==> src/rtl/alu_pkg.sv <==
// Package for the shared ALU arbiter slice.
// Contents:
//   - default datapath width and requester count
//   - opcode encodings
//   - FSM state encoding
//   - signed-overflow helper function
package alu_pkg;

    localparam int W    = 64;
    localparam int NREQ = 2;

    localparam logic [2:0] OP_ADD = 3'd0;
    localparam logic [2:0] OP_SUB = 3'd1;
    localparam logic [2:0] OP_AND = 3'd2;
    localparam logic [2:0] OP_OR  = 3'd3;
    localparam logic [2:0] OP_XOR = 3'd4;

    typedef enum logic [1:0] {
        ST_IDLE = 2'd0,
        ST_EXEC = 2'd1,
        ST_RESP = 2'd2
    } state_e;

    // Overflow of an addition y = a + b', given the sign bits of a, b' and y.
    // For SUB the caller passes the inverted sign of b, since a - b = a + ~b + 1.
    function automatic logic signed_ovf(input logic sign_a, input logic sign_b,
                                        input logic sign_y);
        return (sign_a == sign_b) && (sign_y != sign_a);
    endfunction

endpackage

==> src/rtl/alu_core.sv <==
// Combinational ALU: (op, a, b) -> (y, ovf, err).
// Ports:
//   op   in  3   opcode (ADD/SUB/AND/OR/XOR; 5..7 illegal)
//   a    in  W   operand A (two's complement)
//   b    in  W   operand B (two's complement)
//   y    out W   result, wraps modulo 2^W; zero for illegal opcodes
//   ovf  out 1   signed overflow, only meaningful for ADD/SUB
//   err  out 1   illegal opcode
module alu_core
    import alu_pkg::*;
#(
    parameter int W = alu_pkg::W
) (
    input  logic [2:0]   op,
    input  logic [W-1:0] a,
    input  logic [W-1:0] b,
    output logic [W-1:0] y,
    output logic         ovf,
    output logic         err
);

    // Opcode decode and result/flag generation.
    always_comb begin
        y   = '0;
        ovf = 1'b0;
        err = 1'b0;
        case (op)
            OP_ADD: begin
                y   = a + b;
                ovf = signed_ovf(a[W-1], b[W-1], y[W-1]);
            end
            OP_SUB: begin
                y   = a - b;
                ovf = signed_ovf(a[W-1], ~b[W-1], y[W-1]);
            end
            OP_AND: y = a & b;
            OP_OR:  y = a | b;
            OP_XOR: y = a ^ b;
            default: begin
                y   = '0;
                ovf = 1'b0;
                err = 1'b1;
            end
        endcase
    end

endmodule

==> src/rtl/alu_req_arbiter.sv <==
// Two-requester round-robin front end for one shared ALU.
// A request is accepted in IDLE, executed in EXEC and held as a tagged
// response in RESP until the consumer takes it.
// Ports:
//   clk, rst_n           clock, asynchronous active-low reset
//   req_valid/req_ready  per-requester handshake (ready is one-hot or zero)
//   req_op/req_a/req_b   per-requester operands, requester i in slice i
//   rsp_valid/rsp_ready  response handshake
//   rsp_id               index of the requester owning the response
//   rsp_y/rsp_ovf/rsp_err  result, signed overflow, illegal opcode
//   busy                 high while in EXEC or RESP
module alu_req_arbiter
    import alu_pkg::*;
#(
    parameter int W    = alu_pkg::W,
    parameter int NREQ = alu_pkg::NREQ
) (
    input  logic              clk,
    input  logic              rst_n,
    input  logic [NREQ-1:0]   req_valid,
    output logic [NREQ-1:0]   req_ready,
    input  logic [NREQ*3-1:0] req_op,
    input  logic [NREQ*W-1:0] req_a,
    input  logic [NREQ*W-1:0] req_b,
    output logic              rsp_valid,
    input  logic              rsp_ready,
    output logic              rsp_id,
    output logic [W-1:0]      rsp_y,
    output logic              rsp_ovf,
    output logic              rsp_err,
    output logic              busy
);

    state_e         state_r;
    state_e         state_nxt_s;
    logic           rr_ptr_r;
    logic           grant_s;
    logic           any_valid_s;
    logic           accept_s;
    logic [NREQ-1:0] req_ready_s;

    logic [2:0]     op_r;
    logic [W-1:0]   a_r;
    logic [W-1:0]   b_r;
    logic           id_r;
    logic [W-1:0]   y_r;
    logic           ovf_r;
    logic           err_r;

    logic [W-1:0]   alu_y_s;
    logic           alu_ovf_s;
    logic           alu_err_s;

    // Grant selection: the pointer holder wins, otherwise the other requester.
    always_comb begin
        any_valid_s = |req_valid;
        if (req_valid[rr_ptr_r]) begin
            grant_s = rr_ptr_r;
        end else begin
            grant_s = ~rr_ptr_r;
        end
    end

    // Next-state logic and combinational accept.
    always_comb begin
        state_nxt_s = state_r;
        req_ready_s = '0;
        accept_s    = 1'b0;
        case (state_r)
            ST_IDLE: begin
                if (any_valid_s) begin
                    req_ready_s[grant_s] = 1'b1;
                    accept_s             = 1'b1;
                    state_nxt_s          = ST_EXEC;
                end else begin
                    state_nxt_s = ST_IDLE;
                end
            end
            ST_EXEC: begin
                state_nxt_s = ST_RESP;
            end
            ST_RESP: begin
                if (rsp_ready) begin
                    state_nxt_s = ST_IDLE;
                end else begin
                    state_nxt_s = ST_RESP;
                end
            end
            default: begin
                state_nxt_s = ST_IDLE;
            end
        endcase
    end

    // State register.
    always_ff @(posedge clk or negedge rst_n) begin
        if (!rst_n) begin
            state_r <= ST_IDLE;
        end else begin
            state_r <= state_nxt_s;
        end
    end

    // Round-robin pointer: hand priority to the other requester once a response retires.
    always_ff @(posedge clk or negedge rst_n) begin
        if (!rst_n) begin
            rr_ptr_r <= 1'b0;
        end else if ((state_r == ST_RESP) && rsp_ready) begin
            rr_ptr_r <= ~id_r;
        end else begin
            rr_ptr_r <= rr_ptr_r;
        end
    end

    // Operand capture from the granted requester.
    always_ff @(posedge clk or negedge rst_n) begin
        if (!rst_n) begin
            op_r <= 3'd0;
            a_r  <= '0;
            b_r  <= '0;
            id_r <= 1'b0;
        end else if (accept_s) begin
            op_r <= grant_s ? req_op[5:3]     : req_op[2:0];
            a_r  <= grant_s ? req_a[2*W-1:W]  : req_a[W-1:0];
            b_r  <= grant_s ? req_b[2*W-1:W]  : req_b[W-1:0];
            id_r <= grant_s;
        end else begin
            op_r <= op_r;
            a_r  <= a_r;
            b_r  <= b_r;
            id_r <= id_r;
        end
    end

    alu_core #(.W(W)) u_alu_core (
        .op  (op_r),
        .a   (a_r),
        .b   (b_r),
        .y   (alu_y_s),
        .ovf (alu_ovf_s),
        .err (alu_err_s)
    );

    // Result registers, loaded in EXEC and held through RESP.
    always_ff @(posedge clk or negedge rst_n) begin
        if (!rst_n) begin
            y_r   <= '0;
            ovf_r <= 1'b0;
            err_r <= 1'b0;
        end else if (state_r == ST_EXEC) begin
            y_r   <= alu_y_s;
            ovf_r <= alu_ovf_s;
            err_r <= alu_err_s;
        end else begin
            y_r   <= y_r;
            ovf_r <= ovf_r;
            err_r <= err_r;
        end
    end

    // Accept is forced low while reset is asserted so every output reads zero.
    assign req_ready = req_ready_s & {NREQ{rst_n}};
    assign rsp_valid = (state_r == ST_RESP);
    assign busy      = (state_r != ST_IDLE);
    assign rsp_id    = id_r;
    assign rsp_y     = y_r;
    assign rsp_ovf   = ovf_r;
    assign rsp_err   = err_r;

endmodule

==> config.mk <==
export PLATFORM = asap7
export DESIGN_NAME = alu_req_arbiter
export DESIGN_NICKNAME = d
export VERILOG_FILES = /design/src/rtl/alu_pkg.sv /design/src/rtl/alu_core.sv /design/src/rtl/alu_req_arbiter.sv
export SDC_FILE = /design/constraint.sdc
export NUM_CORES = 1
export LEC_CHECK = 0
export ABC_CLOCK_PERIOD_IN_PS = 490
export BUFFER_PORTS_ARGS = -buffer_cell BUFx2_ASAP7_75t_R
export CAP_MARGIN = 0
export CORE_AREA = 1.2 1.2 30.7 30.9
export CORNER = TC
export CTS_CLUSTER_SIZE = 25
export DETAILED_ROUTE_END_ITERATION = 10
export DIE_AREA = 0 0 31.9 32.1
export SYNTH_ARGS = -nofsm -noshare
export SYNTH_HDL_FRONTEND = slang
export SYNTH_SLANG_ARGS = --single-unit
export TNS_END_PERCENT = 100
==> constraint.sdc <==
# times in ps, capacitances in fF
create_clock -name clk -period 490 [get_ports clk]
set_input_delay 24.5 -clock clk [delete_from_list [all_inputs] [get_ports clk]]
set_output_delay 24.5 -clock clk [all_outputs]
set_load 0.5 [all_outputs]
Word level (Yosys, flattened, before mapping)

Index checks and enable logic that the tools add are counted.

Reduce and logical (&&, ||, !) cells: 9
Multiplexer cells: 18
$lt $le $gt $ge: 3
Add/subtract/negate cells: 2
Bitwise operators: 7
Equal/unequal tests: 10

Operators by type and width:

| operator                                                   | number |
|---|---|
| one-hot mux 64 bit (5 select lines)                        | 1 |
| two-way mux 64 bit                                         | 2 |
| adder 64 bit                                               | 1 |
| AND 64 bit                                                 | 1 |
| OR 64 bit                                                  | 1 |
| subtractor 64 bit                                          | 1 |
| XOR 64 bit                                                 | 1 |
| two-way mux 1 bit                                          | 8 |
| == test 3 x 2 -> 1 bit, second input constant              | 2 |
| two-way mux 2 bit                                          | 3 |
| one-hot mux 2 bit (3 select lines)                         | 1 |
| OR reduction 5 bit                                         | 1 |
| logical AND 1 bit                                          | 4 |
| less-than comparator 1 x 2 -> 1 bit, second input constant | 2 |
| == test 3 x 1 -> 1 bit, second input constant              | 1 |
| == test 3 bit, second input constant                       | 1 |
| logical NOT 3 bit                                          | 1 |
| two-way mux 3 bit                                          | 1 |
| NOT 1 bit                                                  | 3 |
| AND 2 bit                                                  | 1 |
| == test 1 bit                                              | 2 |
| == test 2 x 1 -> 1 bit, second input constant              | 1 |
| == test 2 bit, second input constant                       | 1 |
| logical NOT 2 bit                                          | 1 |
| other kinds (6)                                            | 7 |

Register bits: 201
Bits of input ports: 267

Longest topological paths before layout

Gate-level depths: netlist of run 1.

Word-level depth: 10
Gate-level depth with buffers: 13
Depth with buffers taken out: 12

By module

Synthesis of run 1 repeated with hierarchy kept, for this count alone.

Cell total of the unflattened synthesis: 2608
Area total of the unflattened synthesis: 325.178 µm²

By module, submodules not included:

| module          | area each (µm²) | times used | sequential area each (µm²) | cells an instance |
|---|---|---|---|---|
| alu_core        | 198.638         | 1          | 0.000                      | 1861 |
| alu_req_arbiter | 126.540         | 1          | 76.195                     | 747 |

Least setup slack after synthesis of run 1

OpenSTA, ideal clock, no wires.

Kind: register to register
From: register b_r[1]
To: register y_r[34] (netlist: rsp_y[34])
Path slack: 34.0 ps
Period minus slack after synthesis: 456.0 ps
Arrival: 428.2 ps
Stages on the path, launching flop included: 13
Data required time: 462.3 ps
Cell sequence: DFFASRHQNx1 -> INVx1 -> FAx1 -> MAJx2 -> MAJx2 -> OR3x1 -> AO21x1 -> AND2x2 -> OA211x2 -> OA21x2 -> OA211x2 -> AO21x1 -> AOI22x1

Cells in the longest elaborated chain, start to end: 2

Ends and longest elaborated chain:

| element                                           | RTL line                       | text |
|---|---|---|
| from (decl)                                       | alu_req_arbiter.sv:44          | `logic [W-1:0] b_r;` |
| from (signal assigned)                            | alu_req_arbiter.sv:125         | `b_r <= grant_s ? req_b[2*W-1:W] : req_b[W-1:0];` |
| from (signal assigned)                            | alu_req_arbiter.sv:130         | `b_r <= b_r;` |
| subtractor 64 bit or adder 64 bit (tied branches) | alu_core.sv:33, alu_core.sv:29 |  |
| one-hot mux 64 bit (5 select lines) (*)           | alu_core.sv:27                 | `case (op)` |
| to (signal assigned)                              | alu_req_arbiter.sv:151         | `y_r <= alu_y_s;` |
| to (signal assigned)                              | alu_req_arbiter.sv:155         | `y_r <= y_r;` |
| to (decl)                                         | alu_req_arbiter.sv:46          | `logic [W-1:0] y_r;` |

Every way passes the cells marked *; elsewhere a longest branch is shown, timed or not.
A chain may end at the register's enable or synchronous reset.

Final worst setup path of run 1

From: register b_r[1]
To: register y_r[61] (netlist: rsp_y[61])

The elaborated chain is that of the path after synthesis.

==> results.md, run 1 <==
- CTS root buf: BUFx8
- Final Setup Violations: 0
- Largest area contributor in the netlist: DFFASRHQNx1
- Worst r2r src: b_r[1]
- CTS tree: done
- Initial DRT Pass Iterations: 4
- Post-synth cell types: 52
- Most instantiated cells after synthesis: INVx1, NAND2x1, OA211x2
- GPL Wtd Cong: 0.662
- Initial core utilization: 0.397
- CP required: 556 ps
- Leading post-synthesis cells by cell area: DFFASRHQNx1, OA211x2, NAND2x1, AOI21x1, MAJx2
- Worst Hold Class: in -> async
- Number of clock buffers inserted by TritonCTS: 14
- Mean Syn Cell Area: 0.119 sq um
- Core footprint: 866 sq um
- Setup slack, reg-to-reg: 14 ps
- Final Cycle Share: 0.972
- Vias per inst: 7.88
- Post-route setup TNS: 0 ps
- RSZ-0062 raised after global routing: no
- # DRC: 0
- CP Launch Point: b_r[1]
- Nets: 4128
- Global-route wire length before repair: 16700 microns
- Most numerous cell in the Yosys netlist: INVx1
- Mapped Area: 344 sq um
- Primary FF master, synth: DFFASRHQNx1
- Share of cells above drive strength 1: 0.522
- WL final: 11700 microns
- DRT iter0 DRCs: 826
- Clock latency on the worst-skew pair: 89 ps
- Share of the synthesized area in the top cell type: 0.222
- GR Util M2: 0.333
- Overall Global Routing Usage: 0.132
- Simple-gate share of the synthesized area: 0.233
- Yosys warnings: 1
- Number of global-route vias before repair: 28132
- Worst-margin pin slew: 258 ps
- Crit path max fanout: 7
- Diode count: 0
- Die height: 32.1 microns
- Status: complete, no violations
- CP arrival: 542 ps
- Xor and xnor area share after synthesis: 0.0651
- Largest net degree at the start of global routing: 93
- Adder-cell share of the synthesized area: 0.0547
- Largest family of logic cells by synthesized area: compound AO/OA/AOI/OAI gates
- Wire length per cell: 2.81 microns
- Register area share after synthesis: 0.222
- Gate Count Post-Synth: 2891
- Standard-cell rows: 109
- Via count: 32607
- Endpoint class of the critical path: register
- Area Growth Syn to Fin: 23.0%
- Die ar.: 1020 sq um
- Max Fclk: 2100 MHz
- Fin Clk Skew: 9.15 ps
- Ports: 338
- Final ANT Viol Nets: 0
- Grt M3 use: 0.231
- Critical path class: reg -> reg
- PortBufs: 337
- Final Hold Fails: 0
- CTS max path bufs: 3
- Post-synthesis compound-gate area fraction: 0.334
- Clock-pin slew on the worst setup and hold paths: 17 ps
- Clock Sinks: 201
- Synthesis-stage register bit count: 201
- Max_cap viols: 0
- Total number of H-tree levels: 1
- Final HPWL DP: 9080 microns
- M4 GRT Util: 0.0638
- Relative slew slack: 0.193
- GR peak layer: M2
- Crit path time final: 476 ps
- Post-cts resize count: 0
- Chip width: 31.9 microns
- Post-route cell area: 423 sq um
- Post-Place Cell Area: 378 sq um
- Post-synth ARST share: 1.00
- Slew Viols, Final: 0
- Crit start category: register
- Gr ovfl total: 0
==> sequential cells by signal (all words and copies together), names as in the netlist <==
signal and flops:
rsp_y 64, rsp_ovf 1, b_r 64, op_r 3, rr_ptr_r 1, a_r 64
rsp_err 1, rsp_id 1, state_r 2
==> cell type report <==
class | count | area (sq um)
tie | 201 | 8.79
sequential | 201 | 76.2
tap | 273 | 7.96
inverter | 308 | 13.5
clock buffer | 18 | 4.83
multi-input combinational | 2147 | 236
clock inverter | 6 | 0.598
timing repair buffer | 986 | 75.1
fill | 4767 | 443
==> per-stage QoR <==
stage | cells | hold slack, ps | utilization | worst slack (ps)
floorplan | 3091 | 3.34 | - | 34.0
global placement | 3582 | 41.7 | 0.437 | 24.0
detailed placement | 3582 | 41.7 | 0.437 | 19.0
CTS | 4136 | 0.795 | 0.488 | 10.5
global route | 4140 | 6.42 | 0.488 | 3.26
finish | 4140 | 5.48 | 0.488 | 13.7
==> critical path, stage by stage (launching register included) <==
cell	delay, ps
DFFASRHQNx1	61
BUFx3	29
OA211x2	40
OR5x2	65
AOI211x1	37
OA21x2	41
AO222x2	31
OA211x2	37
AND4x1	40
OA21x2	25
OA21x2	22
OA31x2	24
==> final timing paths <==
path,endpoint,depth (start not counted)
max in group asynchronous,rsp_id,4
worst max-delay path,rsp_y[61],11
worst min register to register,rsp_y[40],1
min in group clk,b_r[11],6
worst min-delay path,rsp_y[62],4
worst max register to register,rsp_y[61],11
==> routing by layer <==
metal  wire length (microns)  vias to the layer above
M3                      4910                     2592
M7                         0                        -
M5                       339                        2
M6                         1                        0
M2                      4500                    17885
M1                         -                    11841
M4                      1900                      287
==> placed cells by master (no fill, tap or decap), types with 8 or more instances in the layout <==
master       count
BUFx2          867
INVx1          307
NAND2x1        236
OA211x2        217
AND2x2         206
DFFASRHQNx1    201
TIEHIx1        201
AO21x1         189
AOI21x1        167
MAJx2          139
OA21x2         133
OR2x2          117
OR3x1          115
BUFx3          102
XNOR2x2         84
AND3x1          77
OAI21x1         72
AO221x1         55
AND4x1          53
NOR2x1          50
XOR2x2          49
AOI22x1         23
OA22x2          22
OR4x1           22
OAI22x1         19
BUFx16f         12
AO22x1          11
AOI211x1        11
OA31x2          10
BUFx6f          10
AO31x2           9
AOI221x1         9
AO32x1           8
BUFx10           8
==> cells by family after synthesis <==
| logic type | after synthesis |
|---|---|
| simple gates | 891 |
| fa+ha+maj | 142 |
| compound gates | 975 |
| buf+inv | 542 |
| xor+xnor | 139 |
| flops | 201 |
| other cells | 1 |
==> timing repair <==
item                                    CTS  global route
endpoints found under the hold margin   175             0
endpoints found under the setup margin    0             2
hold buffers                            530             0
setup buffers                             0             4
Power of run 1 is left out: the tool's default activity adds up to more than one toggle a clock period on the data nets, which glitch-free logic cannot reach.
==> run 2, diff against run 1 <==
--- a/config.mk
+++ b/config.mk
@@ -8,11 +8,11 @@
 export ABC_CLOCK_PERIOD_IN_PS = 490
 export BUFFER_PORTS_ARGS = -buffer_cell BUFx2_ASAP7_75t_R
 export CAP_MARGIN = 0
-export CORE_AREA = 1.2 1.2 30.7 30.9
+export CORE_AREA = 1.5 1.5 31 31.2
 export CORNER = TC
 export CTS_CLUSTER_SIZE = 25
 export DETAILED_ROUTE_END_ITERATION = 10
-export DIE_AREA = 0 0 31.9 32.1
+export DIE_AREA = 0 0 32.5 32.7
 export SYNTH_ARGS = -nofsm -noshare
 export SYNTH_HDL_FRONTEND = slang
 export SYNTH_SLANG_ARGS = --single-unit
==> results.md, run 2 (synthesized netlist as in run 1, its figures left out) <==
- Slew Viols, Final: 0
- # DRC: 0
- Initial DRT Pass Iterations: 4
- Critical Path Sink: rsp_y[61]
- Inst Count DP: 3581
- Overall Global Routing Usage: 0.128
- Clock-pin slew on the worst setup and hold paths: 19 ps
- Post-route cell area: 423 sq um
- Fin Clk Skew: 7.65 ps
- Post-Layout Cell Count: 4143
- Pre-CTS setup slack: 19.3 ps
- Initial core utilization: 0.396
- Reg2Reg Depth: 11
- Most common cell after layout, fill and taps aside: BUFx2
- Number of global-route vias before repair: 28381
- Total number of H-tree levels: 1
- Area Growth Syn to Fin: 23.1%
- PortBufs: 337
- Post-Place Cell Area: 378 sq um
- Endpoint class of the critical path: register
- Final Hold Fails: 0
- CTS tree: done
- CP arrival: 546 ps
- Worst r2r src: b_r[1]
- Setup slack, reg-to-reg: 9 ps
- Global-route wire length before repair: 17000 microns
- Nets: 4131
- R2r endpoint: rsp_y[61]
- M4 GRT Util: 0.0656
- Via count: 32729
- Worst-margin pin slew: 175 ps
- Status: complete, no violations
- CTS max path bufs: 3
- Core footprint: 868 sq um
- Relative slew slack: 0.455
- CP Launch Point: b_r[1]
- Ports: 338
- Die height: 32.7 microns
- Final Setup Violations: 0
- CP required: 555 ps
- WL final: 11800 microns
- Diode count: 0
- Commonest cells after routing, fill and taps aside: BUFx2, INVx1, NAND2x1, OA211x2, AND2x2
- Largest net degree at the start of global routing: 109
- Standard-cell rows: 109
- Number of clock buffers inserted by TritonCTS: 14
- Die ar.: 1060 sq um
- Final Cycle Share: 0.982
- DRT iter0 DRCs: 741
- Final HPWL DP: 9140 microns
- Crit path time final: 481 ps
- Max_cap viols: 0
- Gr ovfl total: 0
- Grt M3 use: 0.226
- Post-route setup TNS: 0 ps
- RSZ-0062 raised after global routing: no
- Crit start category: register
- Clock Sinks: 201
- GR Util M2: 0.314
- Chip width: 32.5 microns
- Final ANT Viol Nets: 0
- Clock latency on the worst-skew pair: 88 ps
- Max Fclk: 2080 MHz
- CTS root buf: BUFx8
- Crit path max fanout: 7
- Worst Hold Class: in -> reg
- Wire length per cell: 2.86 microns
- Share of cells above drive strength 1: 0.523
- Critical path class: reg -> reg
- GR peak layer: M2
- PnR worst setup slack: 8.83 ps
- Vias per inst: 7.90
- GPL Wtd Cong: 0.646
## run 2: per-stage QoR
step | hold slack (ps) | utilization
3_3_place_gp | 58.2 | 0.436
2_1_floorplan | 3.34 | -
3_5_place_dp | 58.3 | 0.436
6_report | 6.77 | 0.488
5_1_grt | 4.87 | 0.488
4_1_cts | 2.11 | 0.487
## run 2: worst max-delay path, stage by stage (launching register included)
cell         delay, ps
DFFASRHQNx1         62
BUFx3               28
OA211x2             40
OR5x2               66
AOI211x1            38
OA21x2              40
AO222x2             30
OA211x2             37
AND4x1              41
OA21x2              25
OA21x2              22
OA31x2              24
## run 2: layout make-up
cell class,count,area [sq um]
timing repair buffer,989,75.6
tap,273,7.96
inverter,308,13.5
fill,4823,445
sequential,201,76.2
clock inverter,3,0.262
multi-input combinational,2147,236
tie,201,8.79
clock buffer,21,5.04
## run 2: worst min-delay path by stage
stage / start / slack, ps / to / cells past startpoint
after floorplan: rst_n / 3 / a_r[0] / 0
after CTS: req_valid[1] / 2 / a_r[21] / 5
final: req_valid[1] / 7 / a_r[21] / 5
after detailed placement: rsp_ready / 58 / state_r[1] / 3
after global placement: rsp_y[8] / 58 / rsp_y[8] / 1
after global routing: req_valid[1] / 5 / a_r[21] / 5
## run 2: repair_timing
item	in CTS	in global routing
hold buffers	533	0
endpoints found under the hold margin	215	0
setup buffers	0	4
endpoints found under the setup margin	0	2
## run 2: per-layer routing
layer | share of wire | wire (microns) | up-vias
M7 | 0 | 0 | -
M4 | 0.17 | 1950 | 336
M5 | 0.030 | 358 | 10
M3 | 0.42 | 5000 | 2651
M6 | 0.00025 | 3 | 0
M1 | - | - | 11849
M2 | 0.38 | 4520 | 17883
Power of run 2 is left out for the same reason.
==> run 3, diff against run 2 <==
--- a/config.mk
+++ b/config.mk
@@ -8,11 +8,14 @@
 export ABC_CLOCK_PERIOD_IN_PS = 490
 export BUFFER_PORTS_ARGS = -buffer_cell BUFx2_ASAP7_75t_R
 export CAP_MARGIN = 0
-export CORE_AREA = 1.5 1.5 31 31.2
+export CELL_PAD_IN_SITES_DETAIL_PLACEMENT = 1
+export CELL_PAD_IN_SITES_GLOBAL_PLACEMENT = 2
+export CORE_AREA = 1.5 1.5 31.7 31.9
 export CORNER = TC
 export CTS_CLUSTER_SIZE = 25
 export DETAILED_ROUTE_END_ITERATION = 10
-export DIE_AREA = 0 0 32.5 32.7
+export DIE_AREA = 0 0 33.2 33.4
+export PLACE_DENSITY_LB_ADDON = 0.1
 export SYNTH_ARGS = -nofsm -noshare
 export SYNTH_HDL_FRONTEND = slang
 export SYNTH_SLANG_ARGS = --single-unit
==> constraint.sdc (replaced) <==
# times in ps, capacitances in fF
create_clock -name clk -period 490 [get_ports clk]
set_input_delay 24.5 -clock clk [delete_from_list [all_inputs] [get_ports clk]]
set_output_delay 24.5 -clock clk [all_outputs]
set_load 5 [all_outputs]
==> results.md, run 3 (synthesized netlist as in run 1, its figures left out) <==
- Status: complete, but fails checks
- Violated checks: slew limit
- Global-route wire length before repair: 19200 microns
- Cell Chain, Critical Path: BUFx3, OA211x2, OR5x2, AOI211x1, OA21x2, AO222x2, OA211x2, AND4x1, OA21x2, OA21x2, OA31x2
- Number of fill cells: 6614
- Vias per inst: 8.02
- Max Fclk: 2080 MHz
- Post-Place Cell Area: 381 sq um
- Fin Clk Skew: 8.96 ps
- Clock-pin slew on the worst setup and hold paths: 18 ps
- Clock Sinks: 201
- GPL Wtd Cong: 0.625
- Fin util: 0.466
- Max_cap viols: 0
- Crit start category: register
- Critical path class: reg -> reg
- Number of clock buffers inserted by TritonCTS: 14
- Post-route cell area: 425 sq um
- Largest net degree at the start of global routing: 107
- Worst r2r src: b_r[1]
- Share of cells above drive strength 1: 0.525
- Via count: 33433
- Crit path time final: 480 ps
- R2r endpoint: rsp_y[61]
- Final HPWL DP: 10700 microns
- Endpoint class of the critical path: register
- CP arrival: 546 ps
- CTS root buf: BUFx8
- Most common cell after layout, fill and taps aside: BUFx2
- Final Setup Violations: 0
- Total number of H-tree levels: 1
- CTS tree: done
- Die ar.: 1110 sq um
- Number of global-route vias before repair: 30384
- RSZ-0062 raised after global routing: no
- Standard-cell rows: 112
- Chip width: 33.2 microns
- # DRC: 0
- CP max-delay cell: DFFASRHQNx1
- Crit path largest cell delay: 63 ps
- CP required: 556 ps
- Crit path max fanout: 7
- Relative slew slack: -0.0813
- Clock latency on the worst-skew pair: 89 ps
- Final Hold Fails: 0
- Wire length per cell: 3.25 microns
- Worst Hold Class: in -> async
- Inst Count DP: 3615
- CTS max path bufs: 3
- Reg2Reg Depth: 11
- Die height: 33.4 microns
- Post-Layout Cell Count: 4167
- Commonest cells after routing, fill and taps aside: BUFx2, INVx1, NAND2x1, OA211x2, AND2x2
- WL final: 13500 microns
- Gr ovfl total: 0
- Setup slack, reg-to-reg: 10 ps
- PortBufs: 337
- Initial core utilization: 0.376
- Ports: 338
- Worst-margin pin slew: 346 ps
- Final Cycle Share: 0.979
- Initial DRT Pass Iterations: 4
- Core footprint: 913 sq um
- Nets: 4148
- Diode count: 0
- DRT iter0 DRCs: 951
- Slew Viols, Final: 21
- Multi-input gate area: 236 sq um
- Most used cell, CP: OA21x2
- Register area: 76.2 sq um
- Overall Global Routing Usage: 0.141
- Final ANT Viol Nets: 0
- Post-route setup TNS: 0 ps
- Area Growth Syn to Fin: 23.7%
-- run 3: cell count changes in the layout (fill, tap and decap cells not counted), sizes merged --
cell     before   now
BUF        1010  1024
CKINVDC       0     1
INV         311   312
-- run 3: cell type report --
type,instances,share of cell area
multi-input combinational,2147,0.555
timing repair buffer,1006,0.181
sequential,201,0.179
inverter,308,0.0318
tie,201,0.0207
tap,281,0.0193
clock buffer,18,0.0111
clock inverter,5,0.00165
-- run 3: worst max-delay path by stage --
stage / from / to / slack [ps]
floorplan: b_r[1] / rsp_y[34] / 34
global placement: a_r[0] / rsp_y[44] / 18
detailed placement: a_r[0] / rsp_y[44] / 6
CTS: a_r[0] / rsp_y[44] / 0.7
global route: b_r[0] / rsp_y[52] / 2
finish: b_r[1] / rsp_y[61] / 10
-- run 3: what timing repair did --
action	CTS	global route
endpoints found under the hold margin	186	0
hold buffers	527	0
setup endpoints to repair	0	11
setup buffers	0	1
-- run 3: stage by stage --
| step | setup slack, ps | hold slack (ps) |
|---|---|---|
| floorplan | 34.0 | 3.34 |
| global placement | 17.8 | 29.4 |
| detailed placement | 5.94 | 26.7 |
| CTS | 0.653 | 0.509 |
| global route | 2.07 | 1.54 |
| finish | 10.1 | 6.74 |
-- run 3: routing by layer --
layer / up-vias / routed length [microns] / share of wire / GRT usage
M7: - / 0 / 0 / 0
M6: 0 / 3 / 0.00022 / 0
M5: 8 / 277 / 0.020 / 0.0178
M4: 260 / 2050 / 0.15 / 0.0712
M3: 2374 / 5570 / 0.41 / 0.245
M2: 18910 / 5650 / 0.42 / 0.361
M1: 11881 / - / - / -
-- run 3: worst max-delay path: cells and delay by family, from the launching register on --
kind	cells	cell delay, ps
flip-flops	1	63
buffers and inverters	1	29
AND/OR/NAND/NOR	2	100
AO/OA/AOI/OAI	8	262
Power of run 3 is left out for the same reason.
